<file path="src/rtl/console_pkg.sv">
// rtl/console_pkg.sv - shared character constants and output FSM state type for console_tx
package console_pkg;
  localparam logic [7:0] EOT_CHAR = 8'h04;
  localparam logic [7:0] LF_CHAR  = 8'h0A;
  localparam logic [7:0] CR_CHAR  = 8'h0D;

  typedef enum logic {
    S_DATA = 1'b0,
    S_LF   = 1'b1
  } tx_state_t;
endpackage

</file>
<file path="src/rtl/console_fifo.sv">
// rtl/console_fifo.sv - byte FIFO with show-ahead head and extra-bit pointers for full/empty
module console_fifo #(
  parameter int DEPTH = 8
) (
  input  logic       clk,
  input  logic       rst_n,
  input  logic       push,
  input  logic [7:0] push_data,
  input  logic       pop,
  output logic [7:0] head,
  output logic       full,
  output logic       empty
);
  localparam int AW = $clog2(DEPTH);

  logic [AW:0] wr_ptr;
  logic [AW:0] rd_ptr;
  logic [7:0]  mem [DEPTH];

  always_ff @(posedge clk or negedge rst_n) begin
    if (!rst_n) begin
      wr_ptr <= '0;
      rd_ptr <= '0;
      for (int i = 0; i < DEPTH; i++) mem[i] <= '0;
    end else begin
      if (push) begin
        mem[wr_ptr[AW-1:0]] <= push_data;
        wr_ptr              <= wr_ptr + (AW+1)'(1);
      end
      if (pop) rd_ptr <= rd_ptr + (AW+1)'(1);
    end
  end

  // Same index with differing wrap bits means the writer is a full lap ahead.
  assign full  = (wr_ptr[AW] != rd_ptr[AW]) && (wr_ptr[AW-1:0] == rd_ptr[AW-1:0]);
  assign empty = (wr_ptr == rd_ptr);
  assign head  = mem[rd_ptr[AW-1:0]];
endmodule

</file>
<file path="src/rtl/console_tx.sv">
// rtl/console_tx.sv - CPU console output: FIFO, EOT/done tracking, sent counter; CONSOLE_CRLF_EN inserts CR before LF
module console_tx
  import console_pkg::*;
#(
  parameter int DEPTH = 8,
  parameter int CNT_W = 16
) (
  input  logic             clk,
  input  logic             rst_n,
  input  logic             wr_en,
  input  logic [7:0]       wr_data,
  output logic             wr_full,
  output logic             tx_valid,
  output logic [7:0]       tx_data,
  input  logic             tx_ready,
  output logic             overflow,
  output logic             done,
  output logic [CNT_W-1:0] sent_cnt
);
`ifdef CONSOLE_CRLF_EN
  localparam logic CRLF = 1'b1;
`else
  localparam logic CRLF = 1'b0;
`endif

  tx_state_t  state;
  logic       eot_pending;
  logic       fifo_full;
  logic       fifo_empty;
  logic [7:0] head;
  logic       is_eot;
  logic       push;
  logic       pop;
  logic       hs;
  logic       cr_insert;

  assign is_eot    = (wr_data == EOT_CHAR);
  assign push      = wr_en && !fifo_full && !done && !is_eot;
  assign hs        = tx_valid && tx_ready;
  assign cr_insert = CRLF && (state == S_DATA) && !fifo_empty && (head == LF_CHAR);
  // An LF head stays queued through its CR handshake and is only popped from S_LF.
  assign pop       = hs && !cr_insert;

  console_fifo #(.DEPTH(DEPTH)) u_fifo (
    .clk       (clk),
    .rst_n     (rst_n),
    .push      (push),
    .push_data (wr_data),
    .pop       (pop),
    .head      (head),
    .full      (fifo_full),
    .empty     (fifo_empty)
  );

  assign wr_full  = fifo_full;
  assign tx_valid = !fifo_empty;

  always_comb begin
    tx_data = head;
    if (state == S_LF)  tx_data = LF_CHAR;
    else if (cr_insert) tx_data = CR_CHAR;
  end

  always_ff @(posedge clk or negedge rst_n) begin
    if (!rst_n) begin
      state       <= S_DATA;
      eot_pending <= 1'b0;
      overflow    <= 1'b0;
      done        <= 1'b0;
      sent_cnt    <= '0;
    end else begin
      if (wr_en && !done && is_eot)                eot_pending <= 1'b1;
      if (wr_en && !done && !is_eot && fifo_full)  overflow    <= 1'b1;
      if (eot_pending && fifo_empty && state == S_DATA) done   <= 1'b1;
      if (hs) sent_cnt <= sent_cnt + CNT_W'(1);
      case (state)
        S_DATA: if (hs && cr_insert) state <= S_LF;
        S_LF:   if (hs)              state <= S_DATA;
        default:                     state <= S_DATA;
      endcase
    end
  end
endmodule

</file>
<file path="config.mk">
export PLATFORM = asap7
export DESIGN_NAME = console_tx
export DESIGN_NICKNAME = d
export VERILOG_FILES = /design/src/rtl/console_pkg.sv /design/src/rtl/console_fifo.sv /design/src/rtl/console_tx.sv
export SDC_FILE = /design/constraint.sdc
export NUM_CORES = 1
export LEC_CHECK = 0
export BUFFER_PORTS_ARGS = -buffer_cell BUFx4_ASAP7_75t_R
export CAP_MARGIN = 20
export CORE_UTILIZATION = 45
export CORNER = TC
export DETAILED_ROUTE_END_ITERATION = 16
export SYNTH_ARGS = -nofsm -noshare
export SYNTH_HDL_FRONTEND = slang
export SYNTH_HIERARCHICAL = 1
export SYNTH_MINIMUM_KEEP_SIZE = 0
export SYNTH_SLANG_ARGS = --single-unit
</file>
<file path="constraint.sdc">
# times in ps, capacitances in fF
create_clock -name clk -period 830 [get_ports clk]
set_input_delay 41.5 -clock clk [delete_from_list [all_inputs] [get_ports clk]]
set_output_delay 41.5 -clock clk [all_outputs]
set_load 0.5 [all_outputs]
</file>
<file path="asap7_excerpts/config.mk">
# Some lines of asap7/config.mk
# The design's config.mk overrides what is set with ?=.
export DONT_USE_CELLS          = *x1p*_ASAP7* *xp*_ASAP7*
export DONT_USE_CELLS          += SDF* ICG*
export PLACE_DENSITY ?= 0.60
export MIN_ROUTING_LAYER       ?= M2
export MIN_CLK_ROUTING_LAYER   ?= M4
export MAX_ROUTING_LAYER       ?= M7
</file>
<file path="asap7_excerpts/tech.lef">
# Some lines of asap7/lef/asap7_tech_1x_201209.lef
LAYER M2
  TYPE ROUTING ;
  DIRECTION HORIZONTAL ;
  WIDTH 0.018 ;
  PITCH 0.045 0.036 ;
END M2
LAYER M3
  TYPE ROUTING ;
  DIRECTION VERTICAL ;
  PITCH 0.036 ;
  WIDTH 0.018 ;
END M3
LAYER M4
  TYPE ROUTING ;
  DIRECTION HORIZONTAL ;
  PITCH 0.048 ;
  WIDTH 0.024 ;
END M4
LAYER M5
  TYPE ROUTING ;
  DIRECTION VERTICAL ;
  PITCH 0.048 ;
  WIDTH 0.024 ;
END M5
LAYER M6
  TYPE ROUTING ;
  DIRECTION HORIZONTAL ;
  PITCH 0.064 ;
  WIDTH 0.032 ;
END M6
LAYER M7
  TYPE ROUTING ;
  DIRECTION VERTICAL ;
  PITCH 0.064 ;
  WIDTH 0.032 ;
  TYPE ROUTING ;
  DIRECTION VERTICAL ;
END M7
# Some lines of asap7/lef/asap7sc7p5t_28_R_1x_220121a.lef
SITE asap7sc7p5t
  CLASS CORE ;
  SIZE 0.054 BY 0.270 ;
END asap7sc7p5t
</file>
<file path="asap7_excerpts/setRC.tcl">
# Some lines of asap7/setRC.tcl
# Resistance in kohm and capacitance in fF, per um of wire. Final timing uses extracted values instead.
set_layer_rc -layer M2 -resistance 4.62311E-02 -capacitance 1.84542E-01
set_layer_rc -layer M3 -resistance 3.63251E-02 -capacitance 1.53955E-01
set_layer_rc -layer M4 -resistance 2.03083E-02 -capacitance 1.89434E-01
set_layer_rc -layer M5 -resistance 1.93005E-02 -capacitance 1.71593E-01
set_layer_rc -layer M6 -resistance 1.18619E-02 -capacitance 1.76146E-01
set_layer_rc -layer M7 -resistance 1.25311E-02 -capacitance 1.47030E-01
set_wire_rc -signal -resistance 3.23151E-02 -capacitance 1.73323E-01
set_wire_rc -clock -resistance 5.13971E-02 -capacitance 1.44549E-01
</file>
<file path="asap7_excerpts/cells.lib">
/* Excerpt of the cell library that the flow read, with its values unchanged. Cells: for some kinds
   of gate, the type with the most total area after synthesis (run 1). It also covers part of the
   worst setup path after synthesis (run 1). Some of that path's arcs have their delay table, in
   full. Where several tables fit an arc's edges, the slowest sets its delay; tables that set no
   delay on this path are left out. Further tables are examples, with their first few index points
   only. All files have the units and conditions of the first. Everything else is left out. */
/* asap7/lib/NLDM/asap7sc7p5t_OA_RVT_TT_nldm_211120.lib.gz */
library (asap7sc7p5t_OA_RVT_TT_nldm_211120) {
  delay_model : table_lookup;
  capacitive_load_unit (1,ff);
  leakage_power_unit : "1pW";
  time_unit : "1ps";
  voltage_unit : "1V";
  input_threshold_pct_fall : 50;
  input_threshold_pct_rise : 50;
  nom_temperature : 25;
  nom_voltage : 0.7;
  output_threshold_pct_fall : 50;
  output_threshold_pct_rise : 50;
  slew_lower_threshold_pct_fall : 10;
  slew_lower_threshold_pct_rise : 10;
  slew_upper_threshold_pct_fall : 90;
  slew_upper_threshold_pct_rise : 90;
  operating_conditions (PVT_0P7V_25C) {
    process : 1;
    temperature : 25;
    voltage : 0.7;
  }
  lu_table_template (delay_template_7x7_x1) {
    variable_1 : input_net_transition;
    variable_2 : total_output_net_capacitance;
  }
  cell (OA211x2_ASAP7_75t_R) {
    area : 0.11664;
    leakage_power () {
      value : 158.446;
    }
    pin (Y) {
      direction : output;
      function : "(A1 * B * C) + (A2 * B * C)";
      max_capacitance : 92.16;
    }
    pin (A1) {
      direction : input;
      capacitance : 0.488092;
    }
    pin (A2) {
      direction : input;
      capacitance : 0.516908;
    }
    pin (B) {
      direction : input;
      capacitance : 0.393812;
    }
    pin (C) {
      direction : input;
      capacitance : 0.404454;
    }
  }
  cell (OA21x2_ASAP7_75t_R) {
    area : 0.10206;
    pin (Y) {
      direction : output;
      function : "(A1 * B) + (A2 * B)";
      max_capacitance : 92.16;
      timing () {
        related_pin : "B";
        timing_sense : positive_unate;
        timing_type : combinational;
        when : "(A1 * !A2)";
        cell_rise (delay_template_7x7_x1) {
          index_1 ("5, 10, 20, 40, 80, 160, 320");
          index_2 ("1.44, 2.88, 5.76, 11.52, 23.04, 46.08, 92.16");
          values ( \
            "21.7928, 25.4705, 31.8497, 43.6419, 66.6094, 112.272, 203.448", \
            "22.9436, 26.6196, 33.0126, 44.8115, 67.7867, 113.45, 204.626", \
            "25.2324, 28.9025, 35.2839, 47.0827, 70.0692, 115.737, 206.917", \
            "29.2952, 33.0099, 39.4472, 51.2875, 74.2873, 119.955, 211.137", \
            "35.3927, 39.2085, 45.718, 57.6294, 80.7269, 126.425, 217.599", \
            "43.9124, 47.909, 54.5765, 66.5786, 89.7647, 135.739, 226.766", \
            "55.1543, 59.5648, 66.5564, 78.8002, 101.9, 147.681, 239.123" \
          );
        }
      }
    }
    pin (A1) {
      direction : input;
      capacitance : 0.554684;
    }
    pin (A2) {
      direction : input;
      capacitance : 0.584891;
    }
    pin (B) {
      direction : input;
      capacitance : 0.572654;
    }
  }
}
/* asap7/lib/NLDM/asap7sc7p5t_SEQ_RVT_TT_nldm_220123.lib */
library (asap7sc7p5t_SEQ_RVT_TT_nldm_220123) {
  power_lut_template (passive_power_template_7x1) {
    variable_1 : input_transition_time;
  }
  cell (DFFASRHQNx1_ASAP7_75t_R) {
    area : 0.37908;
    leakage_power () {
      value : 288.555;
    }
    pin (QN) {
      direction : output;
      function : "IQN";
      max_capacitance : 46.08;
    }
    pin (CLK) {
      direction : input;
      capacitance : 0.462899;
      internal_power () {
        when : "(!D * !RESETN * !SETN * !QN)";
        rise_power (passive_power_template_7x1) {
          index_1 ("5, 10");
          values ( \
            "0.267014, 0.264108" \
          );
        }
      }
    }
    pin (D) {
      direction : input;
      capacitance : 0.561679;
    }
    pin (RESETN) {
      direction : input;
      capacitance : 0.73979;
    }
    pin (SETN) {
      direction : input;
      capacitance : 1.07945;
    }
    ff (IQN,IQNN) {
      clear : "!SETN";
      clocked_on : "CLK";
      next_state : "!D";
      preset : "!RESETN";
    }
  }
}
/* asap7/lib/NLDM/asap7sc7p5t_SIMPLE_RVT_TT_nldm_211120.lib.gz */
library (asap7sc7p5t_SIMPLE_RVT_TT_nldm_211120) {
  lu_table_template (delay_template_7x7_x1) {
    variable_1 : input_net_transition;
    variable_2 : total_output_net_capacitance;
  }
  cell (NAND2x1_ASAP7_75t_R) {
    area : 0.08748;
    leakage_power () {
      value : 91.2355;
    }
    pin (Y) {
      direction : output;
      function : "(!A) + (!B)";
      max_capacitance : 46.08;
      timing () {
        related_pin : "B";
        timing_sense : negative_unate;
        timing_type : combinational;
        cell_rise (delay_template_7x7_x1) {
          index_1 ("5, 10, 20, 40, 80, 160, 320");
          index_2 ("0.72, 1.44, 2.88, 5.76, 11.52, 23.04, 46.08");
          values ( \
            "8.419, 11.4826, 17.3441, 28.825, 51.5979, 97.0323, 187.847", \
            "10.162, 13.1686, 19.0423, 30.5922, 53.3917, 98.8044, 189.635", \
            "13.3084, 16.7799, 22.6515, 34.1504, 57.0868, 102.469, 193.251", \
            "17.7759, 22.5123, 29.8862, 41.8162, 64.6018, 110.272, 200.694", \
            "24.1527, 30.6965, 40.686, 55.8825, 79.3889, 124.63, 215.237", \
            "33.4962, 42.2914, 56.0224, 77.1194, 108.249, 155.287, 246.146", \
            "47.5216, 58.9688, 78.0247, 106.629, 149.89, 212.137, 307.112" \
          );
        }
      }
    }
    pin (A) {
      direction : input;
      capacitance : 0.990183;
    }
    pin (B) {
      direction : input;
      capacitance : 0.990331;
    }
  }
  cell (NOR2x1_ASAP7_75t_R) {
    area : 0.08748;
    leakage_power () {
      value : 82.0628;
    }
    pin (Y) {
      direction : output;
      function : "(!A * !B)";
      max_capacitance : 46.08;
    }
    pin (A) {
      direction : input;
      capacitance : 1.00136;
    }
    pin (B) {
      direction : input;
      capacitance : 1.01718;
    }
  }
  cell (XNOR2x2_ASAP7_75t_R) {
    area : 0.16038;
    leakage_power () {
      value : 236.537;
    }
    pin (Y) {
      direction : output;
      function : "(A * B) + (!A * !B)";
      max_capacitance : 92.16;
    }
    pin (A) {
      direction : input;
      capacitance : 0.972655;
    }
    pin (B) {
      direction : input;
      capacitance : 0.940348;
    }
  }
}
</file>
### The excerpt's cells in the synthesized netlist (run 1)

Cells by type:

| library cell | number | total area (um2) |
|---|---|---|
| DFFASRHQNx1 | 92 | 34.875 |
| NAND2x1 | 67 | 5.861 |
| OA211x2 | 32 | 3.732 |
| OA21x2 | 33 | 3.368 |
| NOR2x1 | 38 | 3.324 |
| XNOR2x2 | 20 | 3.208 |
| types not in the excerpt (22) | 198 | 16.942 |
| total | 480 | 71.311 |

### Worst setup path after synthesis (run 1), arc by arc

OpenSTA, ideal clock, no wires.

| launch | value |
|---|---|
| path type | register to register |
| launch clock arrival | 0.0 ps |

Arcs:

| library cell | pins | edge in and out | input slew (ps) | load capacitance (fF) | arc delay (ps) |
|---|---|---|---|---|---|
| DFFASRHQNx1 | CLK->QN | rise->rise | 0.0 | 3.66 | 67.1 |
| BUFx2 | A->Y | rise->rise | 45.8 | 7.50 | 41.7 |
| XNOR2x2 | A->Y | rise->fall | 37.0 | 0.59 | 40.4 |
| AND3x1 | A->Y | fall->fall | 9.7 | 0.94 | 16.4 |
| AND2x2 | A->Y | fall->fall | 9.7 | 1.67 | 22.1 |
| INVx1 | A->Y | fall->rise | 10.8 | 0.48 | 7.9 |
| AND2x2 | A->Y | rise->rise | 8.1 | 1.20 | 19.8 |
| BUFx6f | A->Y | rise->rise | 10.9 | 6.53 | 19.7 |
| INVx3 | A->Y | rise->fall | 13.9 | 1.69 | 7.6 |
| OR4x1 | D->Y | fall->fall | 7.6 | 1.20 | 39.9 |
| BUFx6f | A->Y | fall->fall | 18.0 | 8.28 | 24.4 |
| BUFx12f | A->Y | fall->fall | 14.2 | 6.66 | 20.0 |
| NAND2x1 | B->Y | fall->rise | 9.2 | 0.57 | 9.3 |
| OA21x2 | B->Y | rise->rise | 17.6 | 0.56 | 22.5 |

| end of the path | value |
|---|---|
| arrival time | 358.6 ps |
| data required time | 811.2 ps |
| setup slack | 452.6 ps |

==> results.toml, run 1 <==
[placed_design]
portBuffers = 39
place_ws_ps = 408
place_hpwl_um = 957
post_dp_cell_area_um2 = 78.5
gp_congestion = 0.545

[timing]
post-route-period-util = 0.529
slew_headroom = 0.203
hold_violations = 0
fin_crit_ps = 439
fin_ws_ps = 391
setup_viol = 0
timing_worst_slew_pin_value_ps = 255
rsz0062_at_grt = "false"
final.setup.tns_ps = 0
clock_skew_ps = 4.92
fin_hold_ws_ps = 10.2
fmax_ghz = 2.28
slew_violations = 0

[floorplan]
die_h_um = 14.6
die_w_um = 14.6
design.core.area_um2 = 156
initial_core_util = 0.458
ios = 40
rows = 46
die-area_um2 = 213

[synthesis]
ys_ff_latch = 92
synthSimpleGateAreaFrac = 0.216
synth_xor_area_frac = 0.0570
syn_inst = 480
synth_comb_area_leader = "simple AND/OR/NAND/NOR gates"
syn-cell-area_um2 = 71.3
synth.yosys.seq_area_share = 0.489
synth_top_flop_cell = "DFFASRHQNx1"
synth_warnings = 33
ys_async_sr_fraction = 1.00
synth.distinct_cells = 28
synth_compound_area_frac = 0.146
post_synth.cell_area_avg_um2 = 0.149
synth_adder_area_share = 0

[final_layout]
antenna_cells = 0
area_growth_pct = 12.9
fin_nets = 609
num-fill-cells = 854
drive_above_1_share = 0.296
final_area_um2 = 80.5

[detailed_routing]
wl_mm = 1.38
drtIter0Drc = 124
wl_m4_um = 76
wl_m2_um = 583
antenna_left = 0
via_count = 4626
viasPerCell = 6.67
route.m3.wl_um = 683
post-route-drc-count = 0
wl_per_cell_um = 1.99
top_layer_used = "M5"
dr.pass1.iters = 3

[clocking]
cts_root_buf = "BUFx4"
clk_latency_ps = 66
cts_setup_buffers = 0
numCtsBuffers = 9
cts_hold_buf = 0
post_cts_resized = 0
clkTransAtPathRegs_ps = 28
htreeDepth = 3
cts_tree = "built"
cts.sinks = 92
cts_max_path_buffers = 2

[setup_path]
rrSetupSlack_ps = 400
r2r_cells = 10
timing.rr.end = "u_fifo/mem[13]$_DFFE_PN0P_"
critPathArrivalTime_ps = 397
crit_fanout = 31
cp.required_ps = 789
crit_start = "u_fifo/rd_ptr[0]$_DFFE_PN0P_"
worstSetupStartpointType = "flop"
rr_startpoint = "u_fifo/rd_ptr[0]$_DFFE_PN0P_"
critPathKind = "reg -> out"
end_kind = "output port"

[pwr]
switching_share = 0.336
intPower_mw = 0.450
p_per_area_nw_per_um2 = 8420
peakVddDrop_mv = 1.59
power_frac_seq = 0.420
clockPowerShare = 0.123
p_leak_nw = 51.8
switching_power_mw = 0.227
combPwrFrac = 0.457

[hold_path]
min-delay-start = "wr_data[4]"
worstHoldPathType = "in -> reg"
holdPathEnd = "u_fifo/mem[60]$_DFFE_PN0P_"
min_path_cells = 2

[global_routing]
grt_pass1_wl_mm = 2.21
groute.usage.overall = 0.0833
grt_pass1_vias = 4215
grt_max_degree = 93
grt_remaining_overflow = 0

[run]
drv_cap = 0

[run_status]
status = "complete, no violations"
==> registers in the layout, summed over array words and instances (netlist names) <==
register       cells
done               1
sent_cnt          16
u_fifo/rd_ptr      4
state              1
u_fifo/wr_ptr      4
overflow           1
eot_pending        1
u_fifo/mem        64
==> worst max-delay path by stage <==
stage / end / cells after the start
floorplan: u_fifo/mem[13]$_DFFE_PN0P_ / 13
detailed placement: u_fifo/mem[12]$_DFFE_PN0P_ / 9
global placement: u_fifo/mem[23]$_DFFE_PN0P_ / 10
finish: tx_data[5] / 7
global route: tx_data[7] / 7
CTS: tx_data[5] / 7
==> worst max-delay path, cell delays in order (launching register included) <==
cell and delay [ps]:
DFFASRHQNx1 58, BUFx3 54, INVx3 54, AND2x2 40
OA211x2 37, OR4x1 36, AND2x2 20, BUFx4 26
==> cell usage after synthesis (8+ instances only) <==
master | number | share of area
AND2x2 | 19 | 0.023
AO21x1 | 34 | 0.042
BUFx6f | 16 | 0.033
DFFASRHQNx1 | 92 | 0.49
INVx1 | 56 | 0.034
NAND2x1 | 67 | 0.082
NOR2x1 | 38 | 0.047
OA211x2 | 32 | 0.052
OA21x2 | 33 | 0.047
OR3x1 | 8 | 0.0098
OR4x1 | 23 | 0.033
XNOR2x2 | 20 | 0.045
==> layout by cell type (no fill, tap or decap) <==
master	instances
AND2x2	19
AND3x1	3
AND4x1	1
AND4x2	3
AO21x1	34
AO21x2	1
BUFx10	1
BUFx2	3
BUFx3	1
BUFx4	48
BUFx8	3
DFFASRHQNx1	92
INVx1	56
INVx2	4
INVx3	4
INVx5	1
NAND2x1	67
NOR2x1	38
OA211x2	32
OA21x2	33
OAI21x1	2
OR2x2	4
OR3x1	8
OR4x1	23
OR5x1	4
TIEHIx1	92
XNOR2x1	4
XNOR2x2	20
XOR2x2	1
==> layout make-up <==
cell class	instances	area, um2	area share
tie	92	4.02	0.0500
inverter	63	2.90	0.0360
clock inverter	2	0.175	0.00217
timing repair buffer	42	4.21	0.0523
tap	92	2.68	0.0333
clock buffer	14	1.72	0.0214
sequential	92	34.9	0.433
multi-input combinational	297	29.9	0.371
==> cell families (layout without fill, tap and decap cells) <==
| logic type | Yosys count | in the layout |
|---|---|---|
| other | 2 | 92 |
| and+or+nand+nor | 170 | 170 |
| DFF | 92 | 92 |
| buffers and inverters | 89 | 121 |
| xor gates and xnor gates | 25 | 25 |
| AOI/OAI and AO/OA | 102 | 102 |
==> power by group through the flow <==
stage	clock network, mW	logic, mW	registers [mW]
3_5_place_dp	0	0.309	0.289
4_1_cts	0.0848	0.311	0.285
2_1_floorplan	0	0.258	0.273
6_report	0.0833	0.310	0.285
3_3_place_gp	0	0.307	0.289
5_1_grt	0.0889	0.326	0.290
==> stage by stage <==
| stage | total power [mW] | std cells | utilization |
|---|---|---|---|
| after detailed placement | 0.598 | 676 | 0.504 |
| after global placement | 0.596 | 676 | 0.504 |
| after CTS | 0.680 | 692 | 0.516 |
| after global routing | 0.705 | 694 | 0.517 |
| after floorplan | 0.531 | 570 | - |
| final | 0.678 | 694 | 0.517 |
==> routing by layer <==
metal / GRT usage / vias up
M1: - / 1701
M2: 0.197 / 2697
M3: 0.166 / 184
M4: 0.0179 / 44
M5: 0.0277 / 0
M6: 0 / 0
M7: 0 / -
(Power assumes the default switching activity.)
==> run 2: changes to the inputs <==
clock period = 460 ps   (was 830 ps; I/O delays follow)
==> results.toml, run 2 (synthesized netlist as in run 1, its figures left out) <==
[pwr]
switching_share = 0.342
switching_power_mw = 0.421
clockPowerShare = 0.121
intPower_mw = 0.808
p_per_area_nw_per_um2 = 15000
peakVddDrop_mv = 3.16
p_leak_nw = 53.3
power_frac_seq = 0.407
combPwrFrac = 0.471

[setup_path]
rr_startpoint = "u_fifo/wr_ptr[2]$_DFFE_PN0P_"
cp.required_ps = 437
critPathArrivalTime_ps = 412
worstSetupStartpointType = "flop"
crit_fanout = 30
r2r_cells = 9
crit_end = "tx_data[5]"
timing.rr.end = "u_fifo/mem[9]$_DFFE_PN0P_"
slowest_stage = "DFFASRHQNx1"
crit_start = "u_fifo/rd_ptr[0]$_DFFE_PN0P_"
max_stage_delay_ps = 67
path_cells = "BUFx3 -> INVx3 -> AND2x2 -> OA211x2 -> OR4x1 -> AND2x2 -> BUFx4"
path_common_cell = "AND2x2"
rrSetupSlack_ps = 67
critPathKind = "reg -> out"
end_kind = "output port"

[global_routing]
grt_busiest_layer = "M2"
groute.usage.overall = 0.0833
grt_pass1_wl_mm = 2.22
m3_usage = 0.164
grt_max_degree = 93
grt_remaining_overflow = 0
grtUsagem4 = 0.0170
grt_util_m2 = 0.200
grt_pass1_vias = 4340

[final_layout]
num-fill-cells = 832
largestRegisters = "u_fifo/mem x64, sent_cnt x16"
multi_input_area_um2 = 29.9
final_core_util = 0.525
antenna_cells = 0
seqCellArea_um2 = 34.9
final_area_um2 = 81.7
fin_nets = 625
area_growth_pct = 14.5
largest_reg_flops = 64
layout_common_cells = "DFFASRHQNx1 (92), TIEHIx1 (92), NAND2x1 (67)"
drive_above_1_share = 0.314
layoutNonFillerInstCount = 710
regMostFlops = "u_fifo/mem"

[timing]
hold_violations = 0
post-route-period-util = 0.945
fin_crit_ps = 435
slew_headroom = 0.114
clock_skew_ps = 4.21
timing_worst_slew_pin_value_ps = 284
rsz0062_at_grt = "false"
slew_violations = 0
final.setup.tns_ps = 0
fmax_ghz = 2.30
setup_viol = 0

[detailed_routing]
wl_mm = 1.41
route.m3.wl_um = 697
wl_m4_um = 79
via_count = 4717
viasPerCell = 6.64
drtIter0Drc = 131
wl_per_cell_um = 1.98
wl_m2_um = 589
post-route-drc-count = 0
antenna_left = 0
dr.pass1.iters = 4

[clocking]
clkTransAtPathRegs_ps = 30
cts_root_buf = "BUFx4"
cts_max_path_buffers = 2
htreeDepth = 3
numCtsBuffers = 9
cts.sinks = 92
cts_tree = "built"
clk_latency_ps = 66

[placed_design]
numPlacedInstances = 681
gp_congestion = 0.537
post_dp_cell_area_um2 = 78.9
place_hpwl_um = 951
portBuffers = 39

[floorplan]
design.core.area_um2 = 156
die_w_um = 14.6
initial_core_util = 0.458
ios = 40
die-area_um2 = 213
die_h_um = 14.6
rows = 46

[run]
drv_cap = 0

[hold_path]
worstHoldPathType = "in -> async"

[run_status]
status = "complete, no violations"
-- run 2: cell count changes in the layout (fill, tap and decap cells not counted), sizes merged --
cell and change:
BUF +13, INV +3
-- run 2: what timing repair did --
action                                 CTS  global route
hold buffers                            12             1
setup buffers                            0             0
endpoints found under the hold margin   77             1
resized for setup                        0             0
-- run 2: how the worst min path moves through the flow --
| stage | endpoint | slack (ps) | cells after the start | startpoint |
|---|---|---|---|---|
| 4_1_cts | u_fifo/mem[47]$_DFFE_PN0P_ | 5 | 3 | wr_data[7] |
| 6_report | sent_cnt[11]$_DFFE_PN0P_ | 4 | 3 | rst_n |
| 3_5_place_dp | eot_pending$_DFFE_PN0P_ | 56 | 1 | eot_pending$_DFFE_PN0P_ |
| 3_3_place_gp | eot_pending$_DFFE_PN0P_ | 55 | 1 | eot_pending$_DFFE_PN0P_ |
| 5_1_grt | u_fifo/mem[44]$_DFFE_PN0P_ | 2 | 3 | wr_data[4] |
| 2_1_floorplan | done$_DFFE_PN0P_ | 2 | 0 | rst_n |
-- run 2: final cells by class --
class / instances / share of cell area
timing repair buffer: 58 / 0.0668
tap: 92 / 0.0328
clock buffer: 11 / 0.0162
sequential: 92 / 0.427
clock inverter: 5 / 0.00625
inverter: 63 / 0.0355
tie: 92 / 0.0493
multi-input combinational: 297 / 0.366
-- run 2: power groups by stage --
stage	clock [mW]	combinational, mW	sequential (mW)
finish	0.149	0.579	0.501
global route	0.158	0.608	0.508
CTS	0.151	0.582	0.501
detailed placement	0	0.577	0.508
global placement	0	0.574	0.507
floorplan	0	0.465	0.493
-- run 2: layer usage --
metal	vias to the layer above	share of wire
M2	2726	0.42
M7	-	0
M1	1734	-
M4	42	0.056
M3	215	0.50
M6	0	0
M5	0	0.028
-- run 2: through the flow --
stage / hold slack [ps] / total power [mW] / worst slack (ps)
global route: 2.04 / 1.27 / 4.95
global placement: 54.5 / 1.08 / 84.1
CTS: 4.75 / 1.23 / 21.0
detailed placement: 55.9 / 1.09 / 73.6
floorplan: 1.84 / 0.959 / 82.6
finish: 3.55 / 1.23 / 25.4
-- run 2: critical path: cells and delay by family (launching register included) --
kind                   cells  cell delay, ps
flip-flops                 1              67
buffers and inverters      3             139
AND/OR/NAND/NOR            3              96
AO/OA/AOI/OAI              1              37
==> run 3: changes to the inputs <==
BUFFER_PORTS_ARGS = default   (was -buffer_cell BUFx4_ASAP7_75t_R)
DONT_BUFFER_PORTS = 1   (was default)
==> results.toml, run 3 (synthesized netlist as in run 1, its figures left out) <==
[detailed_routing]
wl_mm = 1.39
via_count = 4655
wl_per_cell_um = 2.01
viasPerCell = 6.73
drtIter0Drc = 133
antenna_left = 0
post-route-drc-count = 0
dr.pass1.iters = 4

[final_layout]
seqCellArea_um2 = 34.9
num-fill-cells = 869
final_area_um2 = 79.3
layoutNonFillerInstCount = 692
antenna_cells = 0
layout_common_cells = "DFFASRHQNx1 (92), TIEHIx1 (92), NAND2x1 (67)"
regMostFlops = "u_fifo/mem"
fin_nets = 608
area_growth_pct = 11.2
drive_above_1_share = 0.293
multi_input_area_um2 = 29.9
largest_reg_flops = 64
largestRegisters = "u_fifo/mem x64, sent_cnt x16"

[timing]
fmax_ghz = 2.48
timing_worst_slew_pin_value_ps = 208
hold_violations = 0
fin_crit_ps = 404
rsz0062_at_grt = "false"
slew_headroom = 0.349
slew_violations = 0
final.setup.tns_ps = 0
clock_skew_ps = 4.69
post-route-period-util = 0.878
setup_viol = 0

[setup_path]
worstSetupStartpointType = "flop"
path_cells = "BUFx3 -> INVx3 -> AND2x2 -> OA211x2 -> OR4x1 -> AND2x2"
cp.required_ps = 437
cpLargestDelayFamily = "buffers and inverters"
crit_buf_inv = 2
rrSetupSlack_ps = 66
critPathArrivalTime_ps = 381
end_kind = "output port"
path_common_cell = "AND2x2"
slowest_stage = "DFFASRHQNx1"
critPathKind = "reg -> out"
crit_fanout = 30
max_stage_delay_ps = 64

[clocking]
numCtsBuffers = 9
cts_max_path_buffers = 2
clk_latency_ps = 65
cts.sinks = 92
cts_root_buf = "BUFx4"
clkTransAtPathRegs_ps = 27
htreeDepth = 3
cts_tree = "built"

[global_routing]
grtUsagem4 = 0.0185
grt_pass1_wl_mm = 2.17
grt_remaining_overflow = 0
grt_max_degree = 93
grt_busiest_layer = "M2"
grt_util_m2 = 0.192
m3_usage = 0.165
groute.usage.overall = 0.0820
grt_pass1_vias = 4102

[pwr]
combPwrFrac = 0.449
peakVddDrop_mv = 2.66
switching_share = 0.348
intPower_mw = 0.754
p_leak_nw = 50.1
clockPowerShare = 0.117
power_frac_seq = 0.434
p_per_area_nw_per_um2 = 14600
switching_power_mw = 0.402

[placed_design]
numPlacedInstances = 642
place_hpwl_um = 940
post_dp_cell_area_um2 = 75.0
gp_congestion = 0.533
portBuffers = 0

[run]
drv_cap = 0

[run_status]
status = "complete, no violations"

[floorplan]
ios = 40
die_w_um = 14.6
die_h_um = 14.6
die-area_um2 = 213
initial_core_util = 0.458
rows = 46
design.core.area_um2 = 156

[hold_path]
worstHoldPathType = "in -> async"
## run 3: changes by cell type in the layout (fill, tap and decap cells not counted), sizes merged
cell / change
BUF: -14
INV: -4
## run 3: path summary, 6_finish.rpt
path	from	end	cells after the start
worst max register to register	u_fifo/wr_ptr[2]$_DFFE_PN0P_	u_fifo/mem[44]$_DFFE_PN0P_	9
worst min register to register	done$_DFFE_PN0P_	done$_DFFE_PN0P_	1
worst max-delay path	u_fifo/rd_ptr[0]$_DFFE_PN0P_	tx_data[7]	6
worst min-delay path	rst_n	sent_cnt[12]$_DFFE_PN0P_	4
max in group asynchronous	rst_n	u_fifo/mem[29]$_DFFE_PN0P_	4
min in group clk	wr_data[5]	u_fifo/mem[61]$_DFFE_PN0P_	3
## run 3: area by class of cell
cell class,count,share of cell area
Multi-Input combinational cell,297,0.377
Timing Repair Buffer,41,0.0421
Tap cell,92,0.0338
Sequential cell,92,0.440
Clock buffer,14,0.0191
Clock inverter,1,0.000919
Tie cell,92,0.0507
Inverter,63,0.0366
## run 3: what timing repair did
item,CTS,global route
hold buffers,34,1
hold endpoints to repair,163,6
setup buffers,0,0
## run 3: routing by layer
| metal | share of wire | wire (um) |
|---|---|---|
| M4 | 0.080 | 112 |
| M7 | 0 | 0 |
| M5 | 0.031 | 43 |
| M3 | 0.50 | 692 |
| M6 | 0.0022 | 3 |
| M2 | 0.39 | 539 |
## run 3: power groups by stage
stage	Combinational [mW]	Clock, mW	Sequential (mW)
after detailed placement	0.493	0	0.508
after global placement	0.490	0	0.507
final	0.519	0.136	0.502
after global routing	0.545	0.144	0.509
after floorplan	0.465	0	0.493
after CTS	0.520	0.137	0.502
## run 3: metrics by stage
stage                     hold slack, ps  power, mW  worst slack, ps   util
final                               5.50       1.16             56.3  0.510
after global routing                3.44       1.20             39.7  0.510
after CTS                           5.60       1.16             54.5  0.509
after detailed placement            3.72       1.00             72.1  0.482
after global placement              3.44      0.997             74.0  0.482
after floorplan                     1.84      0.959             82.6      -
## run 3: worst register-to-register path: stages, from the launching register on
cell	delay, ps
DFFASRHQNx1	87
XNOR2x2	44
AND3x1	19
AND2x2	25
INVx1	9
AND2x2	33
AND4x1	100
NOR2x1	31
AO21x1	26
BUFx2	19
